**src/rtl/serial_subtractor_pkg.sv**
```systemverilog
// serial_subtractor_pkg
// Shared types and constants for the bit-serial subtractor slice.
package serial_subtractor_pkg;

  // Control states of the serial subtractor.
  //   IDLE : waiting for operands, in_ready high
  //   RUN  : one difference bit per clock, LSB first
  //   DONE : result presented until the consumer accepts it
  typedef enum logic [1:0] {
    IDLE = 2'd0,
    RUN  = 2'd1,
    DONE = 2'd2
  } sub_state_t;

  localparam int DEFAULT_WIDTH = 8;

  // Two's-complement overflow of a - b.
  // Overflow is only possible when the operand signs differ. It happened
  // when the sign of the difference disagrees with the sign of the minuend.
  function automatic logic signed_ovf(input logic a_msb,
                                      input logic b_msb,
                                      input logic d_msb);
    return (a_msb != b_msb) && (d_msb != a_msb);
  endfunction

endpackage

```
**src/rtl/serial_subtractor_if.sv**
```systemverilog
// serial_subtractor_if
// Operand handshake, result handshake and serial debug tap of the
// bit-serial subtractor. The producer/consumer side uses the master modport;
// the subtractor itself uses the slave modport.
interface serial_subtractor_if
  import serial_subtractor_pkg::*;
#(
  parameter int WIDTH = DEFAULT_WIDTH
);

  // operand side
  logic             in_valid;
  logic             in_ready;
  logic [WIDTH-1:0] a;
  logic [WIDTH-1:0] b;
  logic             bin;

  // result side
  logic             out_valid;
  logic             out_ready;
  logic [WIDTH-1:0] diff;
  logic             bout;
  logic             ovf;

  // serial observation tap
  logic             bit_valid;
  logic             bit_out;

  modport master (
    output in_valid, a, b, bin, out_ready,
    input  in_ready, out_valid, diff, bout, ovf, bit_valid, bit_out
  );

  modport slave (
    input  in_valid, a, b, bin, out_ready,
    output in_ready, out_valid, diff, bout, ovf, bit_valid, bit_out
  );

endinterface

```
**src/rtl/serial_subtractor_full_subtractor.sv**
```systemverilog
// full_subtractor
// Single-bit full subtractor: computes x - y - z, producing the difference
// bit d and the borrow-out bo. This is the only arithmetic cell of the
// serial subtractor; it is reused for every bit position over time.
module full_subtractor (
  input  logic x,
  input  logic y,
  input  logic z,
  output logic d,
  output logic bo
);

  // Difference bit and borrow-out of one bit position.
  always_comb begin
    d  = x ^ y ^ z;
    bo = (~x & y) | (~x & z) | (y & z);
  end

endmodule

```
**src/rtl/serial_subtractor.sv**
```systemverilog
// serial_subtractor
// Bit-serial subtractor: diff = a - b - bin, one bit per clock, LSB first.
// Operands are latched on an accepted valid/ready handshake, WIDTH RUN cycles
// produce the difference bits, and the result is then held on the output
// handshake until the consumer takes it.
module serial_subtractor
  import serial_subtractor_pkg::*;
#(
  parameter int WIDTH = DEFAULT_WIDTH
) (
  input logic                clk,
  input logic                rst,
  serial_subtractor_if.slave sub
);

  localparam int                CNT_W = $clog2(WIDTH);
  localparam logic [CNT_W-1:0]  LAST  = CNT_W'(WIDTH - 1);

  sub_state_t       state;
  logic [CNT_W-1:0] cnt;
  logic [WIDTH-1:0] a_sr;
  logic [WIDTH-1:0] b_sr;
  logic [WIDTH-1:0] result;
  logic             borrow;
  logic [1:0]       msb_q;
  logic             fs_d;
  logic             fs_bo;

  // The one arithmetic cell, fed from the operand LSBs and the borrow flop.
  full_subtractor u_fs (
    .x  (a_sr[0]),
    .y  (b_sr[0]),
    .z  (borrow),
    .d  (fs_d),
    .bo (fs_bo)
  );

  // Control FSM plus the whole datapath: operand shifters, result shifter,
  // borrow flop, bit counter and the captured operand sign bits.
  always_ff @(posedge clk) begin
    if (rst) begin
      state  <= IDLE;
      cnt    <= '0;
      a_sr   <= '0;
      b_sr   <= '0;
      result <= '0;
      borrow <= 1'b0;
      msb_q  <= 2'b00;
    end else begin
      case (state)
        IDLE: begin
          if (sub.in_valid) begin
            a_sr   <= sub.a;
            b_sr   <= sub.b;
            borrow <= sub.bin;
            cnt    <= '0;
            result <= '0;
            msb_q  <= {sub.a[WIDTH-1], sub.b[WIDTH-1]};
            state  <= RUN;
          end
        end
        RUN: begin
          a_sr   <= a_sr >> 1;
          b_sr   <= b_sr >> 1;
          result <= {fs_d, result[WIDTH-1:1]};
          borrow <= fs_bo;
          cnt    <= cnt + CNT_W'(1);
          if (cnt == LAST) begin
            state <= DONE;
          end
        end
        DONE: begin
          if (sub.out_ready) begin
            state <= IDLE;
          end
        end
        default: begin
          state <= IDLE;
        end
      endcase
    end
  end

  // Output decode from registered state. Result fields are forced to zero
  // outside DONE so nothing partial is ever visible on the result side.
  always_comb begin
    sub.in_ready  = 1'b0;
    sub.out_valid = 1'b0;
    sub.diff      = '0;
    sub.bout      = 1'b0;
    sub.ovf       = 1'b0;
    sub.bit_valid = 1'b0;
    sub.bit_out   = 1'b0;
    case (state)
      IDLE: begin
        sub.in_ready = 1'b1;
      end
      RUN: begin
        sub.bit_valid = 1'b1;
        sub.bit_out   = fs_d;
      end
      DONE: begin
        sub.out_valid = 1'b1;
        sub.diff      = result;
        sub.bout      = borrow;
        sub.ovf       = signed_ovf(msb_q[1], msb_q[0], result[WIDTH-1]);
      end
      default: begin
        sub.in_ready = 1'b0;
      end
    endcase
  end

endmodule
```
**src/flat_wrapper.sv**
```systemverilog
// flat-port wrapper written by rule: the top's interface ports become plain ports
module serial_subtractor_flat import serial_subtractor_pkg::*;
#(
  parameter int WIDTH = DEFAULT_WIDTH
)
  (clk, rst, sub_in_valid, sub_a, sub_b, sub_bin, sub_out_ready, sub_in_ready, sub_out_valid, sub_diff, sub_bout, sub_ovf, sub_bit_valid, sub_bit_out);
  serial_subtractor_if #(.WIDTH(WIDTH)) sub_i ();
  input logic clk;
  input logic rst;
  input wire logic [$bits(sub_i.in_valid)-1:0] sub_in_valid;
  input wire logic [$bits(sub_i.a)-1:0] sub_a;
  input wire logic [$bits(sub_i.b)-1:0] sub_b;
  input wire logic [$bits(sub_i.bin)-1:0] sub_bin;
  input wire logic [$bits(sub_i.out_ready)-1:0] sub_out_ready;
  output wire logic [$bits(sub_i.in_ready)-1:0] sub_in_ready;
  output wire logic [$bits(sub_i.out_valid)-1:0] sub_out_valid;
  output wire logic [$bits(sub_i.diff)-1:0] sub_diff;
  output wire logic [$bits(sub_i.bout)-1:0] sub_bout;
  output wire logic [$bits(sub_i.ovf)-1:0] sub_ovf;
  output wire logic [$bits(sub_i.bit_valid)-1:0] sub_bit_valid;
  output wire logic [$bits(sub_i.bit_out)-1:0] sub_bit_out;
  assign sub_i.in_valid = sub_in_valid;
  assign sub_i.a = sub_a;
  assign sub_i.b = sub_b;
  assign sub_i.bin = sub_bin;
  assign sub_i.out_ready = sub_out_ready;
  assign sub_in_ready = sub_i.in_ready;
  assign sub_out_valid = sub_i.out_valid;
  assign sub_diff = sub_i.diff;
  assign sub_bout = sub_i.bout;
  assign sub_ovf = sub_i.ovf;
  assign sub_bit_valid = sub_i.bit_valid;
  assign sub_bit_out = sub_i.bit_out;
  serial_subtractor #(.WIDTH(WIDTH)) u_core (.clk(clk), .rst(rst), .sub(sub_i));
endmodule
```
**config.mk**
```make
export PLATFORM = asap7
export DESIGN_NAME = serial_subtractor_flat
export DESIGN_NICKNAME = d
export VERILOG_FILES = /design/src/rtl/serial_subtractor_pkg.sv /design/src/rtl/serial_subtractor_if.sv /design/src/rtl/serial_subtractor_full_subtractor.sv /design/src/rtl/serial_subtractor.sv /design/src/flat_wrapper.sv
export SDC_FILE = /design/constraint.sdc
export NUM_CORES = 1
export LEC_CHECK = 0
export BUFFER_PORTS_ARGS = -buffer_cell BUFx4_ASAP7_75t_R
export CAP_MARGIN = 20
export CORE_ASPECT_RATIO = 1.75
export CORE_MARGIN = 1.2
export CORE_UTILIZATION = 55
export CORNER = TC
export DETAILED_ROUTE_END_ITERATION = 6
export PLACE_DENSITY = 0.76
export SLEW_MARGIN = 20
export SYNTH_ARGS = -nofsm -noshare
export SYNTH_HDL_FRONTEND = slang
export SYNTH_SLANG_ARGS = --single-unit
```
**constraint.sdc**
```tcl
# times in ps, capacitances in fF
create_clock -name clk -period 480 [get_ports clk]
set_clock_uncertainty 15 [all_clocks]
set_input_delay 96 -clock clk [delete_from_list [all_inputs] [get_ports clk]]
set_output_delay 96 -clock clk [all_outputs]
set_load 10 [all_outputs]
```
* After elaboration in Yosys (flattened, before gate mapping) *
Cells that the tools add are included.

word-level totals
  register bits = 32
  input port bits = 21
  output and inout bits = 14
  word-level logic and storage cells = 51

operators by class
  add/subtract/negate cells = 1
  eq/ne operators = 8
  multiplexer cells = 21
  bitwise logic cells = 8
  reduce and logical (&&, ||, !) cells = 6

operators by type and width
  kind                                                                   number
  8-bit case mux with 2 select lines                                     3
  8-bit two-way mux                                                      4
  1-bit two-way mux                                                      7
  2-bit two-way mux                                                      3
  2-bit case mux with 3 select lines                                     1
  3-bit case mux with 2 select lines                                     1
  2-bit != test, second input constant                                   2
  2-bit AND reduction                                                    2
  3-bit by 1-bit adder with 3-bit output, second input constant          1
  1-bit bitwise AND                                                      3
  3-bit equality test, second input constant                             1
  3-bit two-way mux                                                      1
  3-bit AND reduction                                                    1
  2-bit by 1-bit equality test with 1-bit output, second input constant  1
  2-bit equality test, second input constant                             1
  2-bit zero test                                                        1
  1-bit != test                                                          2
  2-bit by 1-bit != test with 1-bit output, second input constant        1
  1-bit bitwise OR                                                       2
  1-bit case mux with 2 select lines                                     1
  2-bit nonzero test                                                     1
  1-bit bitwise XOR                                                      2
  1-bit logical AND                                                      1
  1-bit NOT                                                              1

* Logic depth before layout (Yosys ltp) *
Gate-level depths: netlist (run 1).

  word-level depth = 5
  mapped depth = 6
  gate-level depth less buffers = 5

* Cells and area by module *
From an unflattened synthesis (run 1), not the netlist that was laid out.

second synthesis, totals
  cells, all modules = 166
  area total of the unflattened synthesis = 24.042 um^2

modules (own cells, without submodules)
  module             times used  cells an instance  area an instance (um^2)  sequential area each (um^2)
  serial_subtractor  1           163                23.692                   9.331
  full_subtractor    1           3                  0.350                    0.000

* Worst setup path before layout (run 1) *
Ideal clock, no wire load.

  path kind = reg2out
  from = reg u_core.state[1]
  to = out sub_ovf
  data arrival time = 226.8 ps
  data required time = 369.0 ps
  path slack = 142.2 ps
  cell stages (with the launch flop) = 6
  buffers on the path = 1
  cells stage by stage = DFFHQNx1 > BUFx3 > INVx2 > NAND2x2 > INVx1 > OA21x2

on the way
  word-level cells in the longest chain between the ends = 2

ends and longest elaborated chain
  element                   RTL line                 source
  start: declaration        serial_subtractor.sv:19  sub_state_t state;
  start signal: assignment  serial_subtractor.sv:42  state <= IDLE;
  start signal: assignment  serial_subtractor.sv:59  state <= RUN;
  start signal: assignment  serial_subtractor.sv:69  state <= DONE;
  2-bit equality test       serial_subtractor.sv:94  case (state)
  1-bit two-way mux         serial_subtractor.sv:94
  end: declaration          flat_wrapper.sv:19       output wire logic [$bits(sub_i.ovf)-1:0] sub_ovf;

Every way passes these cells.

* Final worst setup path (run 1) *
Ends and elaborated chain as after synthesis.

==> results.yml, run 1 <==
hold_path:
  min_path_type: "reg2reg"
routing:
  wl_um: 416
  ant_nets: 0
  vias: 1503
  first_pass_iters: 3
  viasPerCell: 5.87
  post-route-drc-count: 0
  dr.first_iter.drc_count: 58
  wire_per_inst_um: 1.63
clocking:
  h-tree-depth: 2
  clockBufferDepth: 2
  numCtsBuffers: 5
  cts.sinks: 32
  clock_latency_ps: 50
  post_cts_resize_count: 0
  cts_tree: "done"
  ctsHoldBuffers: 0
  cts.clk_slew.worst_paths_ps: 28
  cts_setup_buffers: 0
  clock-root-buffer: "BUFx2"
power_and_ir_drop:
  clock_power_share_pct: 26.6
  total_power_mw: 0.163
  p_sw_mw: 0.0465
  swShare_pct: 28.5
  seqPwrFrac_pct: 53.8
  peakVddDrop_mv: 2.30
  p_comb_share_pct: 19.6
  p_int_mw: 0.117
  p_per_area_nw_per_um2: 5810
  power.leakage_nw: 23.0
worst_setup_path:
  required_ps: 369
  crit_path_end_kind: "output pin"
  critical-path-max-stage-delay_ps: 89
  start_kind: "register"
  crit_type: "reg2out"
  worstPathMaxFanout: 9
  arrival_ps: 284
  critPathSlowestCell: "DFFHQNx1"
  cp_cell_sequence: "INVx2 -> NAND2x2 -> INVx1 -> OA21x2 -> BUFx4"
timing:
  maxSlewHeadroom_pct: 51.1
  hold_slack_ps: 45.4
  final.setup.tns_ps: 0
  period_share_pct: 82.2
  setup_violations: 0
  worst_slack_ps: 85.4
  hold_violations: 0
  rsz0062_at_grt: "false"
  tightest_slew_ps: 157
  drv_slew: 0
  fin_crit_ps: 395
  fmax_mhz: 2530
floorplanning:
  core_um2: 40.7
  start_util_pct: 56.9
  ios: 35
  fp.dieH_um: 11.0
  die_x_um: 7.30
  rows: 31
  floorplan.die_area_um2: 80.2
final_layout:
  area_growth_pct: 21.5
  n_antenna_cell: 0
  final_nets: 216
  drive_gt1_share_pct: 42.8
  post-route-util_pct: 69.2
logic_synthesis:
  synth_compound_gate_area_share_pct: 31.2
  synthXorXnorAreaFrac_pct: 0
  synthAdderAreaFrac_pct: 0.882
  synth_comb_area_leader: "compound AO/OA/AOI/OAI gates"
  synth-simple-area-share_pct: 20.5
  synthesis.nets: 185
  yosysWarningCount: 1
  synthTopCellsByArea: "DFFHQNx1 (40%), AOI221x1 (11%), OA21x2 (9.7%)"
  synth_area_leader_cell: "DFFHQNx1"
  ys_types: 26
  synth-seq-cells: 32
  synth_seq_area_share_pct: 40.3
  syn_inst: 163
  synth.avg_cell_area_um2: 0.142
  synth_area_um2: 23.2
  yosys.area.top_type_share_pct: 40.3
place:
  routabilityCongestion: 0.457
  dp_hpwl_um: 308
  dp_slack_ps: 144
  port_buffers: 34
global_routing:
  grt_pass1_wl_um: 687
  track_usage_pct: 6.67
  grt.overflow.total: 0
  grt_max_degree: 37
  grt_pass1_vias: 1608
job:
  cap_violations: 0
status:
  status: "completed"
## cell usage after synthesis
master and count:
AND3x1 7, INVx4 1, FAx1 1, AND2x2 11, OAI22x1 8, BUFx3 7, INVx3 1, OA21x2 22
BUFx6f 1, NOR2x1 13, BUFx2 3, AOI21x1 1, INVx1 10, OR2x2 1, INVx2 1, OR3x1 3
NAND2x1 16, AOI211x1 1, DFFHQNx1 32, OAI21x1 2, OA211x2 1, AO21x1 3, AOI221x1 13, AO32x1 1
AO33x2 1, NAND2x2 2
## per-stage QoR
stage	std cells	cell area [um^2]
after global placement	249	27.5
after detailed placement	249	27.5
final	256	28.1
after global routing	256	28.1
after CTS	256	28.1
after floorplan	163	23.2
## power groups by stage
stage	registers, mW	logic (mW)	clock network, mW
final	0.0879	0.0320	0.0434
after global routing	0.0883	0.0335	0.0464
after CTS	0.0880	0.0322	0.0440
after detailed placement	0.0912	0.0320	0
after global placement	0.0911	0.0316	0
after floorplan	0.0902	0.0261	0
## kinds of logic after synthesis
kind of cell | count (synthesis)
DFF | 32
buffers and inverters | 24
AOI/OAI and AO/OA | 53
adders and majority gates | 1
and+or+nand+nor | 53
## cells in the final DEF, fill, tap and decap left out, types with 2 or more instances in the layout
master / Yosys / final
OAI22x1: 8 / 8
OA21x2: 22 / 22
NOR2x1: 13 / 13
AO21x1: 3 / 3
BUFx4: 0 / 34
OAI21x1: 2 / 2
BUFx2: 3 / 5
AOI221x1: 13 / 13
AND3x1: 7 / 7
AND2x2: 11 / 11
BUFx4f: 0 / 2
NAND2x1: 16 / 16
INVx1: 10 / 10
OR3x1: 3 / 3
NAND2x2: 2 / 2
DFFHQNx1: 32 / 32
## worst max-delay path, delay by kind of cell, from the launching register on
family | cells | cell delay (ps)
AND/OR/NAND/NOR | 1 | 37
AO/OA/AOI/OAI | 1 | 21
buffers and inverters | 3 | 84
flip-flops | 1 | 89
## sequential cells by signal, summed over array words and instances, names as in the netlist
name,flops
u_core.borrow,1
u_core.a_sr,8
u_core.b_sr,8
u_core.msb_q,2
u_core.cnt,3
u_core.result,8
u_core.state,2
## routing by layer
metal,track usage (%),vias to the layer above,wire (um)
M3,14.5,64,224
M1,-,627,-
M7,0,-,0
M2,12.1,797,135
M6,0,0,0
M5,2.20,0,14
M4,3.49,15,43
## worst paths after layout
kind | startpoint | slack (ps) | end | cells after the start
max reg2reg | u_core.state[0]$_SDFFE_PP0P_ | 184 | u_core.b_sr[1]$_SDFFE_PP0P_ | 4
min | u_core.b_sr[1]$_SDFFE_PP0P_ | 45 | u_core.b_sr[1]$_SDFFE_PP0P_ | 1
min reg2reg | u_core.b_sr[1]$_SDFFE_PP0P_ | 45 | u_core.b_sr[1]$_SDFFE_PP0P_ | 1
max | u_core.state[1]$_SDFFE_PP0P_ | 85 | sub_ovf | 5
## layout make-up
cell class	count	area (um^2)
fillers	229	12.5
multi-input cells	107	12.2
flip-flops and latches	32	9.33
repair buffers	35	3.56
well taps	62	1.81
inverters	13	0.656
clock buffers	7	0.598
Note: power is estimated with default switching activity, not from simulation.
==> run 2, diff against run 1 <==
- ABC_AREA: unset -> 1
- CORE_UTILIZATION: 55 -> 50
- PLACE_DENSITY: 0.76 -> 0.73
- clock period: 480 -> 335 ps (I/O delays scaled with it)
==> results.yml, run 2 <==
clocking:
  ctsHoldBuffers: 0
  clock_latency_ps: 51
  cts.clk_slew.worst_paths_ps: 33
  cts_tree: "done"
  clockBufferDepth: 2
  clock-root-buffer: "BUFx2"
  numCtsBuffers: 5
  cts.sinks: 32
  h-tree-depth: 2
final_layout:
  mostFrequentLayoutCell: "BUFx4"
  final_nets: 244
  drive_gt1_share_pct: 32.7
  final_cell_mix: "BUFx4 (33), DFFHQNx1 (32), NAND2x1 (22)"
  n_antenna_cell: 0
  reg_top3: "u_core.a_sr x8, u_core.b_sr x8, u_core.result x8"
  fill_cells: 271
  post-route-util_pct: 63.4
  area_growth_pct: 21.7
logic_synthesis:
  synthTopCellsByArea: "DFFHQNx1 (39%), AOI21x1 (10%), NAND2x1 (8.0%)"
  synth_top_cells_by_count: "DFFHQNx1 (32), NAND2x1 (22), AOI21x1 (21)"
  ys.flop_type: "DFFHQNx1"
  synthArstFlopShare_pct: 0
  synth_area_leader_cell: "DFFHQNx1"
  synth.avg_cell_area_um2: 0.127
  synth_seq_area_share_pct: 38.8
  yosys.area.top_type_share_pct: 38.8
  syn_inst: 189
  ys_types: 22
  synth_area_um2: 24.1
  yosysWarningCount: 1
  synth-seq-cells: 32
  yosysMostFrequentCell: "DFFHQNx1"
  synthesis.nets: 211
timing:
  maxSlewHeadroom_pct: 67.9
  tightest_slew_ps: 103
  drv_slew: 0
  setup_violations: 0
  hold_violations: 0
  final.setup.tns_ps: 0
  hold_slack_ps: 34.0
  fin_crit_ps: 327
  worst_slack_ps: 8.50
  fmax_mhz: 3060
  period_share_pct: 97.5
  rsz0062_at_grt: "true"
place:
  dp_slack_ps: 26.3
  routabilityCongestion: 0.482
  dp_hpwl_um: 324
  port_buffers: 34
floorplanning:
  core_um2: 46.2
  die_x_um: 7.64
  start_util_pct: 52.1
  ios: 35
  rows: 33
  floorplan.die_area_um2: 88.5
  fp.dieH_um: 11.6
job:
  cap_violations: 0
worst_setup_path:
  crit_family: "flip-flops"
  cp_cell_sequence: "INVx2 -> FAx1 -> AND3x1 -> BUFx6f"
  worstPathMaxFanout: 2
  critPathBufInv: 2
  crit_type: "reg2out"
  start_kind: "register"
  arrival_ps: 245
  critical-path-max-stage-delay_ps: 63
  critPathSlowestCell: "DFFHQNx1"
  required_ps: 253
  crit_path_end_kind: "output pin"
status:
  status: "completed"
global_routing:
  grt_max_degree: 32
  track_usage_pct: 6.20
  grt_pass1_vias: 1731
  grt_pass1_wl_um: 717
  grt.overflow.total: 0
hold_path:
  min_path_type: "in2reg"
routing:
  dr.first_iter.drc_count: 32
  ant_nets: 0
  vias: 1603
  post-route-drc-count: 0
  first_pass_iters: 2
  wl_um: 418
  wire_per_inst_um: 1.45
  viasPerCell: 5.55
power_and_ir_drop:
  power.leakage_nw: 24.9
  peakVddDrop_mv: 4.42
  total_power_mw: 0.281
  p_per_area_nw_per_um2: 9590
run 2: cells by family (layout without fill, tap and decap cells):
logic type | Yosys count | in the layout | synth area share (%)
AO/OA/AOI/OAI | 67 | 67 | 29.9
adder cells (fa/ha/maj) | 1 | 1 | 0.848
flip-flops | 32 | 32 | 38.8
buffers and inverters | 35 | 69 | 10.2
AND/OR/NAND/NOR | 54 | 54 | 20.2
run 2: final cells by class:
class	instances	area [um^2]	share of cell area [%]
clock buffer	7	0.642	2.19
clock inverter	1	0.0729	0.249
inverter	22	1.04	3.54
multi-input combinational	122	12.3	41.9
sequential	32	9.33	31.9
tap	66	1.92	6.57
timing repair buffer	39	4.01	13.7
run 2: worst paths after layout:
path / from / end / slack [ps] / cells past startpoint
setup / recovery: u_core.borrow$_SDFFE_PP0P_ / sub_bit_out / 8 / 4
hold / removal: sub_a[7] / u_core.a_sr[7]$_SDFFE_PP0P_ / 34 / 3
setup reg to reg: u_core.state[1]$_SDFFE_PP0P_ / u_core.borrow$_SDFFE_PP0P_ / 47 / 7
hold reg to reg: u_core.a_sr[2]$_SDFFE_PP0P_ / u_core.a_sr[1]$_SDFFE_PP0P_ / 48 / 2
run 2: worst min-delay path: stages:
cell and delay [ps]:
BUFx4 22, NAND2x1 16, AOI21x1 12
run 2: layer usage:
| layer | track usage, % | up-vias | wire length [um] |
|---|---|---|---|
| M7 | 0 | - | 0 |
| M6 | 0 | 0 | 0 |
| M5 | 2.71 | 0 | 21 |
| M4 | 2.15 | 19 | 26 |
| M3 | 14.1 | 64 | 227 |
| M2 | 10.9 | 836 | 143 |
| M1 | - | 684 | - |
run 2: where the power goes:
part           internal, mW  total (mW)  switching [mW]
registers             0.126       0.132         0.00612
clock network        0.0318      0.0705          0.0387
logic                0.0326      0.0788          0.0462
total                 0.190       0.281          0.0910
run 2: per-stage QoR:
step	area, um^2	cells
6_report	29.3	289
3_5_place_dp	28.4	280
3_3_place_gp	28.4	280
2_1_floorplan	24.1	189
5_1_grt	29.3	289
4_1_cts	29.2	289
run 2: repair_timing:
item                       4_1_cts  5_1_grt
setup endpoints to repair        2        1
setup buffers                    1        0
gates resized for setup          2        1
pin swaps                        1        2
